$ cat config.mk
export PLATFORM = asap7
export DESIGN_NAME = adc_capture_ctrl_flat
export DESIGN_NICKNAME = d
export VERILOG_FILES = /design/src/rtl/adc_capture_ctrl_if.sv /design/src/rtl/adc_capture_ctrl.sv /design/src/flat_wrapper.sv
export SDC_FILE = /design/constraint.sdc
export NUM_CORES = 1
export LEC_CHECK = 0
export ABC_AREA = 1
export BUFFER_PORTS_ARGS = -buffer_cell BUFx4_ASAP7_75t_R
export CAP_MARGIN = 20
export CELL_PAD_IN_SITES_DETAIL_PLACEMENT = 0
export CELL_PAD_IN_SITES_GLOBAL_PLACEMENT = 2
export CORE_UTILIZATION = 40
export CORNER = BC
export CTS_CLUSTER_SIZE = 25
export DETAILED_ROUTE_END_ITERATION = 6
export PLACE_DENSITY_LB_ADDON = 0.1
export SETUP_SLACK_MARGIN = 5.0
export SKIP_LAST_GASP = 1
export SLEW_MARGIN = 20
export SYNTH_ARGS = -nofsm -noshare
export SYNTH_HDL_FRONTEND = slang
export SYNTH_SLANG_ARGS = --single-unit
$ cat constraint.sdc
# times in ps, capacitances in fF
create_clock -name ADC_I_clk -period 310 [get_ports ADC_I_clk]
set_input_delay 15.5 -clock ADC_I_clk [delete_from_list [all_inputs] [get_ports ADC_I_clk]]
set_output_delay 15.5 -clock ADC_I_clk [all_outputs]
set_load 0.5 [all_outputs]
$ cat src/rtl/adc_capture_ctrl_if.sv
// ADC parallel-bus pins: conversion start, busy handshake, chip select, read strobe, data.
interface adc_capture_ctrl_if;
    localparam int unsigned DB_W = 14;

    logic            ADC_O_convst_n;
    logic            ADC_I_busy;
    logic            ADC_O_cs_n;
    logic            ADC_O_rd_n;
    logic [DB_W-1:0] ADC_I_db;

    // Controller side drives the strobes and samples busy/data.
    modport master (
        output ADC_O_convst_n,
        output ADC_O_cs_n,
        output ADC_O_rd_n,
        input  ADC_I_busy,
        input  ADC_I_db
    );

    // ADC (or its model) side.
    modport slave (
        input  ADC_O_convst_n,
        input  ADC_O_cs_n,
        input  ADC_O_rd_n,
        output ADC_I_busy,
        output ADC_I_db
    );
endinterface

$ cat src/rtl/adc_capture_ctrl.sv
// Paces a simultaneous-sampling parallel ADC: periodic convst, busy handshake,
// then sequential channel reads emitted as tagged one-cycle data strobes.
module adc_capture_ctrl #(
    parameter int unsigned NUM_CH       = 4,
    parameter int unsigned SAMPLE_DIV   = 400,
    parameter int unsigned CONVST_LEN   = 2,
    parameter int unsigned RD_LOW       = 3,
    parameter int unsigned RD_GAP       = 2,
    parameter int unsigned BUSY_TIMEOUT = 64
) (
    input  logic               ADC_I_clk,
    input  logic               I_rst_n,
    input  logic               I_enable,
    adc_capture_ctrl_if.master adc,
    output logic               O_dataValid,
    output logic [15:0]        O_data,
    output logic               O_overrun,
    output logic               O_timeout,
    output logic               O_frameDone
);
    localparam int unsigned CH_W     = 2;
    localparam int unsigned TICK_W   = (SAMPLE_DIV > 1) ? $clog2(SAMPLE_DIV) : 1;
    localparam int unsigned PH_MAX_A = (CONVST_LEN > RD_LOW) ? CONVST_LEN : RD_LOW;
    localparam int unsigned PH_MAX   = (PH_MAX_A > RD_GAP) ? PH_MAX_A : RD_GAP;
    localparam int unsigned PH_W     = $clog2(PH_MAX + 1);
    localparam int unsigned TMO_W    = $clog2(BUSY_TIMEOUT + 1);

    typedef enum logic [2:0] {
        ST_IDLE,
        ST_CONVST,
        ST_WAIT_BHI,
        ST_WAIT_BLO,
        ST_RD_LO,
        ST_RD_HI
    } state_t;

    state_t            state;
    logic [TICK_W-1:0] tick_cnt;
    logic [PH_W-1:0]   ph_cnt;
    logic [TMO_W-1:0]  tmo_cnt;
    logic [CH_W-1:0]   ch;
    logic              busy_meta;
    logic              busy_sync;
    logic              tick_c;
    logic              tmo_expired_c;

    assign tick_c        = I_enable && (tick_cnt == TICK_W'(SAMPLE_DIV - 1));
    assign tmo_expired_c = (tmo_cnt == TMO_W'(BUSY_TIMEOUT - 1));

    // Two-flop synchronizer for the asynchronous busy pin.
    always_ff @(posedge ADC_I_clk) begin
        if (!I_rst_n) begin
            busy_meta <= 1'b0;
            busy_sync <= 1'b0;
        end else begin
            busy_meta <= adc.ADC_I_busy;
            busy_sync <= busy_meta;
        end
    end

    // Sample-period counter; parked at zero while sampling is disabled.
    always_ff @(posedge ADC_I_clk) begin
        if (!I_rst_n) begin
            tick_cnt <= '0;
        end else if (!I_enable || tick_c) begin
            tick_cnt <= '0;
        end else begin
            tick_cnt <= tick_cnt + TICK_W'(1);
        end
    end

    // Conversion/read sequencer with registered ADC strobes and result outputs.
    always_ff @(posedge ADC_I_clk) begin
        if (!I_rst_n) begin
            state              <= ST_IDLE;
            ph_cnt             <= '0;
            tmo_cnt            <= '0;
            ch                 <= '0;
            adc.ADC_O_convst_n <= 1'b1;
            adc.ADC_O_cs_n     <= 1'b1;
            adc.ADC_O_rd_n     <= 1'b1;
            O_dataValid        <= 1'b0;
            O_data             <= '0;
            O_overrun          <= 1'b0;
            O_timeout          <= 1'b0;
            O_frameDone        <= 1'b0;
        end else begin
            O_dataValid <= 1'b0;
            O_frameDone <= 1'b0;

            // A tick can only start a frame from IDLE; anywhere else it is lost.
            if (tick_c && (state != ST_IDLE)) begin
                O_overrun <= 1'b1;
            end

            unique case (state)
                ST_IDLE: begin
                    if (tick_c) begin
                        ph_cnt             <= '0;
                        adc.ADC_O_convst_n <= 1'b0;
                        state              <= ST_CONVST;
                    end
                end
                ST_CONVST: begin
                    if (ph_cnt == PH_W'(CONVST_LEN - 1)) begin
                        adc.ADC_O_convst_n <= 1'b1;
                        tmo_cnt            <= '0;
                        state              <= ST_WAIT_BHI;
                    end else begin
                        ph_cnt <= ph_cnt + PH_W'(1);
                    end
                end
                ST_WAIT_BHI: begin
                    if (busy_sync) begin
                        tmo_cnt <= '0;
                        state   <= ST_WAIT_BLO;
                    end else if (tmo_expired_c) begin
                        O_timeout          <= 1'b1;
                        adc.ADC_O_convst_n <= 1'b1;
                        adc.ADC_O_cs_n     <= 1'b1;
                        adc.ADC_O_rd_n     <= 1'b1;
                        state              <= ST_IDLE;
                    end else begin
                        tmo_cnt <= tmo_cnt + TMO_W'(1);
                    end
                end
                ST_WAIT_BLO: begin
                    if (!busy_sync) begin
                        adc.ADC_O_cs_n <= 1'b0;
                        adc.ADC_O_rd_n <= 1'b0;
                        ch             <= '0;
                        ph_cnt         <= '0;
                        state          <= ST_RD_LO;
                    end else if (tmo_expired_c) begin
                        O_timeout          <= 1'b1;
                        adc.ADC_O_convst_n <= 1'b1;
                        adc.ADC_O_cs_n     <= 1'b1;
                        adc.ADC_O_rd_n     <= 1'b1;
                        state              <= ST_IDLE;
                    end else begin
                        tmo_cnt <= tmo_cnt + TMO_W'(1);
                    end
                end
                ST_RD_LO: begin
                    // Data bus is sampled at the end of the last rd_n-low cycle.
                    if (ph_cnt == PH_W'(RD_LOW - 1)) begin
                        adc.ADC_O_rd_n <= 1'b1;
                        O_dataValid    <= 1'b1;
                        O_data         <= {ch, adc.ADC_I_db};
                        ph_cnt         <= '0;
                        state          <= ST_RD_HI;
                    end else begin
                        ph_cnt <= ph_cnt + PH_W'(1);
                    end
                end
                ST_RD_HI: begin
                    if (ph_cnt == PH_W'(RD_GAP - 1)) begin
                        ph_cnt <= '0;
                        if (ch != CH_W'(NUM_CH - 1)) begin
                            ch             <= ch + CH_W'(1);
                            adc.ADC_O_rd_n <= 1'b0;
                            state          <= ST_RD_LO;
                        end else begin
                            adc.ADC_O_cs_n <= 1'b1;
                            O_frameDone    <= 1'b1;
                            state          <= ST_IDLE;
                        end
                    end else begin
                        ph_cnt <= ph_cnt + PH_W'(1);
                    end
                end
                default: begin
                    state <= ST_IDLE;
                end
            endcase
        end
    end
endmodule

$ cat src/flat_wrapper.sv
// flat-port wrapper written by rule: the top's interface ports become plain ports
module adc_capture_ctrl_flat 
#(
    parameter int unsigned NUM_CH       = 4,
    parameter int unsigned SAMPLE_DIV   = 400,
    parameter int unsigned CONVST_LEN   = 2,
    parameter int unsigned RD_LOW       = 3,
    parameter int unsigned RD_GAP       = 2,
    parameter int unsigned BUSY_TIMEOUT = 64
)
  (ADC_I_clk, I_rst_n, I_enable, O_dataValid, O_data, O_overrun, O_timeout, O_frameDone, adc_ADC_O_convst_n, adc_ADC_O_cs_n, adc_ADC_O_rd_n, adc_ADC_I_busy, adc_ADC_I_db);
  adc_capture_ctrl_if adc_i ();
  input  logic ADC_I_clk;
  input  logic I_rst_n;
  input  logic I_enable;
  output logic O_dataValid;
  output logic [15:0] O_data;
  output logic O_overrun;
  output logic O_timeout;
  output logic O_frameDone;
  output wire logic [$bits(adc_i.ADC_O_convst_n)-1:0] adc_ADC_O_convst_n;
  output wire logic [$bits(adc_i.ADC_O_cs_n)-1:0] adc_ADC_O_cs_n;
  output wire logic [$bits(adc_i.ADC_O_rd_n)-1:0] adc_ADC_O_rd_n;
  input wire logic [$bits(adc_i.ADC_I_busy)-1:0] adc_ADC_I_busy;
  input wire logic [$bits(adc_i.ADC_I_db)-1:0] adc_ADC_I_db;
  assign adc_ADC_O_convst_n = adc_i.ADC_O_convst_n;
  assign adc_ADC_O_cs_n = adc_i.ADC_O_cs_n;
  assign adc_ADC_O_rd_n = adc_i.ADC_O_rd_n;
  assign adc_i.ADC_I_busy = adc_ADC_I_busy;
  assign adc_i.ADC_I_db = adc_ADC_I_db;
  adc_capture_ctrl #(.NUM_CH(NUM_CH), .SAMPLE_DIV(SAMPLE_DIV), .CONVST_LEN(CONVST_LEN), .RD_LOW(RD_LOW), .RD_GAP(RD_GAP), .BUSY_TIMEOUT(BUSY_TIMEOUT)) u_core (.ADC_I_clk(ADC_I_clk), .I_rst_n(I_rst_n), .I_enable(I_enable), .adc(adc_i), .O_dataValid(O_dataValid), .O_data(O_data), .O_overrun(O_overrun), .O_timeout(O_timeout), .O_frameDone(O_frameDone));
endmodule
Word-level counts from Yosys, hierarchy flattened
Cells that the tools add are included.

operators by class
  bitwise logic cells = 1
  reductions and logical operators = 25
  order comparisons = 0
  multiply operators = 0
  shift-type cells = 0
  equality and inequality tests = 20
  add/subtract/negate cells = 4
  divide/modulo/power cells = 0
  multiplexer cells = 48

operators by type and width
  kind                 number
  $mux 7               4
  $mux 3               8
  $mux 1               21
  $pmux 7 s3           1
  $pmux 3 s6           1
  $reduce_and 4->1     4
  $mux 2               7
  $ne 2x1->1 const B   6
  $ne 2x2->1 const B   5
  $pmux 2 s5           1
  $reduce_and 5->1     2
  $add 9x1->9 const B  1
  $eq 9x9->1 const B   1
  $reduce_and 3->1     3
  $reduce_bool 3->1    3
  $pmux 1 s4           2
  $reduce_bool 4->1    2
  $add 7x1->7 const B  1
  $eq 7x6->1 const B   1
  $eq 3x2->1 const B   2
  $eq 3x3->1 const B   2
  $reduce_bool 5->1    1
  $add 2x1->2 const B  2
  $pmux 2 s2           1
  13 further kinds     16

word-level totals
  bits of input ports = 18
  memory bits (writable) = 0
  memories = 0
  output and inout bits = 23
  word-level logic and storage cells = 113
  bits in latches = 0
  flip-flop bits (word level) = 48
  memory bits (read-only) = 0

Logic depth before layout (Yosys ltp)
Gate-level depths: netlist (run 1).

  depth in word-level cells = 4
  mapped depth = 10
  mapped depth without buffers = 10

Worst setup path before layout (run 1)
No wires, ideal clock.

  path kind = register to register
  start = register u_core.state[2]
  end = register u_core.adc.ADC_O_rd_n (netlist name)
  path buffers = 0
  stages on the path, launching flop included = 11
  clock period less this slack = 185.4 ps
  data arrival time = 170.1 ps
  setup slack = 124.6 ps
  path through = DFFHQNx1 -> INVx5 -> NAND2x2 -> NOR2x2 -> INVx3 -> NOR2x2 -> INVx1 -> NAND3x1 -> INVx1 -> NAND2x1 -> NAND2x2

on the way
  cells in the longest elaborated chain, start to end = 3
  elaborated cells on any way between the ends = 11
  classes of those cells = eq/ne: 8; mux: 1; reduce/logical: 2

RTL lines
  item                                                       line                     source
  start: declaration                                         adc_capture_ctrl.sv:37   state_t state;
  start signal: assignment                                   adc_capture_ctrl.sv:75   state <= ST_IDLE;
  start signal: assignment                                   adc_capture_ctrl.sv:101  state <= ST_CONVST;
  start signal: assignment                                   adc_capture_ctrl.sv:108  state <= ST_WAIT_BHI;
  $eq 3x2->1 / $eq 3x3->1 (equally long branches)            adc_capture_ctrl.sv:96   unique case (state)
  $reduce_bool 4->1 (no line), or another cell as far along  --
  $reduce_and 5->1 (no line)                                 --

Several ways; a longest one is shown, not always the timed one.
A chain may end at the register's enable or synchronous reset.

Final worst setup path (run 1)
  start = register u_core.state[2]
  end = register u_core.O_data[11]

on the way
  cells in the longest elaborated chain, start to end = 2

RTL lines
  item                        line                     source
  $eq 3x3->1                  adc_capture_ctrl.sv:96
  $reduce_and 2->1 (no line)  --
  end signal: assignment      adc_capture_ctrl.sv:149  O_data <= {ch, adc.ADC_I_db};
  end: declaration            adc_capture_ctrl.sv:16   output logic [15:0] O_data,

Every way passes these cells.

==> results of run 1 <==
[stage by stage]
stage,setup WS (ps),util,area [um^2]
floorplan,125,-,37.6
global placement,102,0.468,42.7
detailed placement,99.4,0.468,42.7
CTS,98.1,0.490,44.7
global route,86.4,0.490,44.7
finish,94.5,0.490,44.7
[layout make-up]
type | count | area (um^2)
Clock buffer | 7 | 0.714
Clock inverter | 1 | 0.117
Fill cell | 524 | 46.6
Inverter | 59 | 2.77
Multi-Input combinational cell | 188 | 19.8
Sequential cell | 48 | 14.0
Tap cell | 70 | 2.04
Timing Repair Buffer | 56 | 5.25
[worst max-delay path by stage]
stage / from / end
after floorplan: u_core.state[2] / u_core.adc.ADC_O_rd_n
after global placement: u_core.state[2] / u_core.O_data[5]
after detailed placement: u_core.state[2] / u_core.O_data[5]
after CTS: u_core.state[2] / u_core.O_data[5]
after global routing: u_core.state[2] / u_core.O_data[8]
final: u_core.state[2] / u_core.O_data[11]
[power by group]
part           leakage [uW]  total, uW  switching (uW)  internal (uW)
logic                0.0204       20.6            8.40           12.2
registers           0.00779        234           0.871            233
clock network      0.000631        135            80.0           55.2
[kinds of logic (layout without fill, tap and decap cells)]
logic type | Yosys count | count (layout) | synth area share
flops | 48 | 48 | 0.372
buf+inv | 68 | 123 | 0.100
compound gates | 61 | 61 | 0.188
simple gates | 124 | 124 | 0.327
xor+xnor | 3 | 3 | 0.0128
[per-layer routing]
metal | vias up | track usage | share of wire
M7 | - | 0 | 0
M6 | 0 | 0 | 0
M5 | 0 | 0.0225 | 0.044
M4 | 29 | 0.0179 | 0.064
M3 | 79 | 0.109 | 0.46
M2 | 1296 | 0.131 | 0.43
M1 | 1062 | - | -
[synthesized netlist by cell type, drive strengths merged]
cell type	number
AOI211	4
AOI22	2
NOR3	2
BUF	9
OR4	1
NOR2	38
OA21	7
AND2	8
OA211	16
NAND3	9
XNOR2	2
AOI21	14
AO21	8
XOR2	1
OAI21	10
OR2	1
NAND2	51
INV	59
AND4	1
DFFHQN	48
AND3	13
[worst max-delay path: cells and delay by family, from the launching register on]
kind,cells,cell delay (ps)
compound gates,1,34
buf+inv,1,13
simple gates,3,84
flops,1,63
[placed cells by master, fill, tap and decap left out, types with 9 or more instances in the layout]
cell type  synthesis  final
INVx1             53     53
NOR2x1            34     34
AND3x1            11     11
NAND2x1           47     47
OAI21x1           10     10
DFFHQNx1          48     48
BUFx2              5     21
AOI21x1           14     14
BUFx4              0     40
OA211x2           16     16
NAND3x1            9      9
[registers in the layout, summed over array words and instances (netlist names), 2 cells and up]
signal and count:
u_core.O_data 16, u_core.ch 2, u_core.ph_cnt 2, u_core.state 3, u_core.tick_cnt 9, u_core.tmo_cnt 7
==> metrics, run 1 <==
Leak=0.0288 uW; WP data arrival=248 ps; final setup fails=0; PD cells=8700 nW/um^2; reg2reg end=u_core.O_data[11]; number of I/O pins=41; WL M2=260 um; core area=91.3 um^2; crit share post-route=0.695; min-delay src=I_rst_n; GP Congestion=0.516; fin nets=376; Max Clk Rate=4640 MHz; share of cells above drive strength 1=0.323; GRT Util Overall=0.0573; Crit path largest cell delay=63 ps; Resized cells post-CTS=0; die height=11.7 um; clk buf depth=2; Finished Layout Cells=429; global-route wire length before repair=1030 um; worst hold margin=3.55 ps; wire per inst=1.42 um; post-synthesis sequential area ratio=0.372; Yosys top cell by area=DFFHQNx1; vias post-DR=2466; drt drc=0; R2R Path Start=u_core.state[2]; Mapped Nets=322; H-tree levels=2; Total Power=389 uW; Die Wd=11.7 um; WL final=611 um; Avg Vias per Cell=5.75; ANT cells=0; top cells by area, synth=DFFHQNx1, NAND2x1, NOR2x1; CTS root buffer=BUFx2; vias in the first global route=2386; Clock Skew=4.22 ps; CTS tree=done; DR WL M4=39 um; Antenna Nets Post-Route=0; Worst slew margin=0.638; Reg2Reg Setup Slack=95 ps; Iter 0 DRT Violations=86; Worst Hold Depth=2; startpoint types=flip-flop; Max-Cap Viols=0; Setup CP Type=flip-flop to flip-flop; RSZ-0062 raised after global routing=no; die area=137 um^2; Hold Violations, Final=0; total CTS buffers=5; min Tclk post-route=215 ps; Post-Syn Area=37.6 um^2; DRT Pass-1 Iters=2; HPWL Detailed=465 um; Critical Path, Cell by Cell=INVx5, NAND2x2, NOR2x2, NAND2x2, OA211x2; setup repair bufs after CTS=0; Synth Instances=304; Avg Cell Area, Syn=0.124 um^2; register bit total from synthesis=48; Final Slew Violations=0; dpl cells=405; # clock sinks=48; Critical Path RT=343 ps; Slowest cell on crit path=DFFHQNx1; largest net degree at the start of global routing=34; status=completed; worst slew pin tran=116 ps; CP dominant cell by count=NAND2x2; IO buf count=40; top cell type's share of synthesized area=0.372; starting density of the core=0.412; Worst-Skew Late Latency=42 ps; worst min path class=input port to flip-flop; M3 WL=284 um; Worst Hold End=u_core.O_overrun; crit-path max FO=33; TNS Setup=0 ps; VDD IR-drop max=2.48 mV; reg2reg path depth=5; Worst-path clk slew=34 ps; Syn-to-layout area delta=18.9%; endpoint class of the critical path=flip-flop; Yosys warnings=1; CTS Hold Bufs=16; FP Rows=35; grt ovf=0; number of distinct library cells after synthesis=32
Power figures use the tool's default switching activity.
==> run 2: changes to the inputs <==
--- a/config.mk
+++ b/config.mk
@@ -10,7 +10,7 @@
 export CAP_MARGIN = 20
 export CELL_PAD_IN_SITES_DETAIL_PLACEMENT = 0
 export CELL_PAD_IN_SITES_GLOBAL_PLACEMENT = 2
-export CORE_UTILIZATION = 40
+export CORE_UTILIZATION = 33
 export CORNER = BC
 export CTS_CLUSTER_SIZE = 25
 export DETAILED_ROUTE_END_ITERATION = 6
==> constraint.sdc (replaced) <==
# times in ps, capacitances in fF
create_clock -name ADC_I_clk -period 198 [get_ports ADC_I_clk]
set_input_delay 9.9 -clock ADC_I_clk [delete_from_list [all_inputs] [get_ports ADC_I_clk]]
set_output_delay 9.9 -clock ADC_I_clk [all_outputs]
set_load 0.5 [all_outputs]
==> metrics, run 2 (synthesis gave the netlist of run 1 again) <==
final setup fails=0; min Tclk post-route=181 ps; grt ovf=0; CTS root buffer=BUFx4; Leak=0.0306 uW; die area=161 um^2; Largest regs=u_core.O_data x16, u_core.tick_cnt x9, u_core.tmo_cnt x7; most frequent cells in the layout=INVx1, NAND2x1, DFFHQNx1; total CTS buffers=5; VDD IR-drop max=4.38 mV; share of cells above drive strength 1=0.342; DR WL M4=26 um; Avg Vias per Cell=5.42; part of the power in combinational logic=0.054; crit-path max FO=7; TNS Setup=0 ps; WL M2=310 um; DRT Pass-1 Iters=3; PD cells=13300 nW/um^2; Reg with most FFs=u_core.O_data; register share of total power=0.596; CTS tree=done; Final Slew Violations=0; core area=112 um^2; Iter 0 DRT Violations=28; GRT Util Overall=0.0524; DR top layer=M5; starting density of the core=0.336; Worst slew margin=0.688; number of I/O pins=41; Die Wd=12.7 um; Max-Cap Viols=0; H-tree levels=2; WP data arrival=216 ps; IO buf count=40; Clock Skew=3.13 ps; vias post-DR=2417; vias in the first global route=2384; endpoint class of the critical path=flip-flop; Worst-path clk slew=20 ps; worst hold margin=1.80 ps; GP Congestion=0.536; clk buf depth=2; internal power=485 uW; wire per inst=1.46 um; largest net degree at the start of global routing=28; Max Clk Rate=5540 MHz; Setup CP Type=flip-flop to flip-flop; commonest non-fill, non-tap cell in the layout=INVx1; worst min path class=input port to flip-flop; status=completed; Total Power=613 uW; HPWL Detailed=502 um; M3 WL=298 um; fin nets=386; number of flip-flops in the largest register=16; sw frac=0.209; drt drc=0; FP Rows=39; crit share post-route=0.912; Syn-to-layout area delta=22.2%; # clock sinks=48; Critical Path RT=234 ps; die height=12.7 um; RSZ-0062 raised after global routing=no; Sw Pwr=128 uW; Worst-Skew Late Latency=43 ps; Hold Violations, Final=0; WL final=653 um; global-route wire length before repair=1110 um; setup repair bufs after CTS=0; worst slew pin tran=99.8 ps; startpoint types=flip-flop; clock share of power=0.350; Antenna Nets Post-Route=0; ANT cells=0
## run 2: final cells by class
class	instances	area, um^2
clock buffers	7	0.816
fillers	572	66.1
inverters	59	2.77
multi-input cells	188	19.8
flip-flops and latches	48	14.0
well taps	78	2.27
repair buffers	66	6.24
## run 2: what timing repair did
action	4_1_cts	5_1_grt
endpoints found under the hold margin	15	0
hold buffers	16	0
resized for setup	0	1
endpoints found under the setup margin	0	1
## run 2: critical path, stage by stage (launching register included)
cell	delay, ps
DFFHQNx1	42
INVx1	16
NOR2x1	27
OAI21x1	25
NOR2x2	21
NAND3x1	17
AND3x2	23
## run 2: per-stage QoR
step           setup slack [ps]  cells  utilization  area [um^2]
2_1_floorplan              12.6    304            -         37.6
3_3_place_gp               10.6    423        0.392         44.0
3_5_place_dp               8.66    423        0.392         44.0
4_1_cts                    12.0    446        0.410         45.9
5_1_grt                    10.2    446        0.410         46.0
6_report                   17.4    446        0.410         46.0
## run 2: metal layers
layer,vias to the layer above,GRT usage
M6,0,0
M5,0,0.0155
M4,23,0.0147
M7,-,0
M2,1250,0.127
M1,1081,-
M3,63,0.0994
## run 2: worst paths after layout
check | slack (ps) | startpoint | endpoint | depth (start not counted)
setup / recovery | 17 | u_core.ph_cnt[1] | u_core.tmo_cnt[6] | 6
hold / removal | 2 | I_rst_n | u_core.O_timeout | 2
setup reg to reg | 17 | u_core.ph_cnt[1] | u_core.tmo_cnt[6] | 6
hold reg to reg | 33 | u_core.busy_meta | u_core.busy_sync | 1
## run 2: power by group through the flow
stage                     Clock [uW]  Combinational [uW]  Sequential, uW
after floorplan                    0                13.1             380
after global placement             0                26.7             380
after detailed placement           0                26.5             380
after CTS                        224                33.6             365
after global routing             234                34.9             365
final                            215                33.1             365
==> run 3: changes to the inputs <==
--- a/config.mk
+++ b/config.mk
@@ -8,7 +8,7 @@
 export ABC_AREA = 1
 export BUFFER_PORTS_ARGS = -buffer_cell BUFx4_ASAP7_75t_R
 export CAP_MARGIN = 20
-export CELL_PAD_IN_SITES_DETAIL_PLACEMENT = 0
+export CELL_PAD_IN_SITES_DETAIL_PLACEMENT = 1
 export CELL_PAD_IN_SITES_GLOBAL_PLACEMENT = 2
 export CORE_UTILIZATION = 33
 export CORNER = BC
==> metrics, run 3 (synthesis gave the netlist of run 1 again) <==
R2R Path Start=u_core.state[1]; vias post-DR=2512; ANT cells=0; worst min path class=input port to flip-flop; register share of total power=0.607; largest net degree at the start of global routing=28; crit share post-route=0.919; pre-CTS setup slack=7.86 ps; HPWL Detailed=534 um; status=completed; TNS Setup=0 ps; Reg2Reg Setup Slack=16 ps; grt ovf=0; Critical Path RT=234 ps; worst slew pin tran=101 ps; CTS root buffer=BUFx4; WP data arrival=218 ps; Worst Hold End=u_core.O_data[2]; wire per inst=1.55 um; Worst-path clk slew=23 ps; Setup CP Type=flip-flop to flip-flop; WL final=701 um; delay-heaviest family, CP=simple AND/OR/NAND/NOR gates; H-tree levels=2; DRT Pass-1 Iters=4; reg2reg end=u_core.tmo_cnt[6]; share of cells above drive strength 1=0.353; clk buf depth=2; Iter 0 DRT Violations=30; number of I/O pins=41; Max-Cap Viols=0; # clock sinks=48; number of flip-flops in the largest register=16; FP Rows=39; final setup fails=0; min-delay src=adc_ADC_I_db[2]; IO buf count=40; WL M2=325 um; Avg Vias per Cell=5.56; starting density of the core=0.336; Hold Violations, Final=0; Largest regs=u_core.O_data x16, u_core.tick_cnt x9, u_core.tmo_cnt x7; Leak=0.0308 uW; reg2reg path depth=7; Slowest cell on crit path=DFFHQNx2; Clock Skew=2.60 ps; drt drc=0; Antenna Nets Post-Route=0; RSZ-0062 raised after global routing=no; Worst Hold Depth=3; CP dominant cell by count=NOR2x2; die area=161 um^2; sw frac=0.231; Final Slew Violations=0; min Tclk post-route=182 ps; CP Depth=7; VDD IR-drop max=4.08 mV; GRT Util Overall=0.0558; CTS tree=done; Crit path largest cell delay=56 ps; global-route wire length before repair=1170 um; PD cells=13000 nW/um^2; Sw Pwr=139 uW; fin nets=392; WP buf/inv=1; M3 WL=324 um; endpoint class of the critical path=flip-flop; GP Congestion=0.536; most frequent cells in the layout=INVx1, NAND2x1, DFFHQNx1; crit-path max FO=7; DR WL M4=28 um; Setup WS post-layout=16.1 ps; die height=12.7 um; Reg with most FFs=u_core.O_data; Worst slew margin=0.684; Syn-to-layout area delta=23.1%; Critical Path, Cell by Cell=INVx4, NOR2x2, NAND2x1, OAI21x1, NOR2x2, NAND3x1, AND3x2; Die Wd=12.7 um; part of the power in combinational logic=0.060; internal power=463 uW; Max Clk Rate=5500 MHz; startpoint types=flip-flop; clock share of power=0.334; total CTS buffers=5; commonest non-fill, non-tap cell in the layout=INVx1; vias in the first global route=2492; Worst-Skew Late Latency=43 ps; core area=112 um^2
[run 3: cell types whose count changed in the layout (fill, tap and decap cells not counted)]
cell,before,now
BUFx4f,0,1
BUFx2,17,22
BUFx12,1,0
INVx5,1,2
[run 3: final cells by class]
class	instances	area [um^2]
Multi-Input combinational cell	188	19.8
Fill cell	742	65.7
Clock inverter	1	0.102
Clock buffer	6	0.627
Timing Repair Buffer	72	6.68
Sequential cell	48	14.0
Tap cell	78	2.27
Inverter	59	2.77
[run 3: stage by stage]
step / power, uW / instances / hold slack (ps) / area, um^2 / util
6_report: 602 / 452 / 0.807 / 46.3 / 0.413
5_1_grt: 620 / 452 / 0.282 / 46.3 / 0.413
4_1_cts: 606 / 447 / 0.132 / 45.9 / 0.410
3_5_place_dp: 407 / 423 / 30.0 / 44.0 / 0.392
3_3_place_gp: 407 / 423 / 29.7 / 44.0 / 0.392
2_1_floorplan: 393 / 304 / 12.1 / 37.6 / -
[run 3: repair_timing]
| action | CTS | global route |
|---|---|---|
| setup buffers | 0 | 0 |
| endpoints found under the hold margin | 19 | 5 |
| setup endpoints to repair | 0 | 2 |
| gates resized for setup | 0 | 1 |
| hold buffers | 17 | 5 |
[run 3: layer usage]
layer | vias up | track usage | part of all wire
M3 | 68 | 0.103 | 0.46
M1 | 1093 | - | -
M2 | 1323 | 0.138 | 0.46
M7 | - | 0 | 0
M4 | 28 | 0.0155 | 0.040
M5 | 0 | 0.0177 | 0.031
M6 | 0 | 0 | 0
[run 3: worst reg2reg max path: stages (launching register included)]
cell      delay, ps
DFFHQNx2         56
INVx4            12
NOR2x2           11
NAND2x1          14
OAI21x1          17
NOR2x2           22
NAND3x1          19
AND3x2           24
[run 3: how the worst max path moves through the flow]
stage	start	end	slack, ps
2_1_floorplan	u_core.state[2]	u_core.adc.ADC_O_rd_n	13
3_3_place_gp	u_core.state[1]	u_core.tmo_cnt[6]	11
3_5_place_dp	u_core.state[1]	u_core.tmo_cnt[6]	8
4_1_cts	u_core.state[1]	u_core.tmo_cnt[6]	11
5_1_grt	u_core.ph_cnt[1]	u_core.tmo_cnt[6]	7
6_report	u_core.state[1]	u_core.tmo_cnt[6]	16
[run 3: power groups by stage]
stage,clock [uW],combinational (uW),sequential (uW)
after floorplan,0,13.1,380
after global placement,0,26.7,380
after detailed placement,0,26.7,380
after CTS,207,34.2,365
after global routing,217,38.1,365
final,201,36.0,365
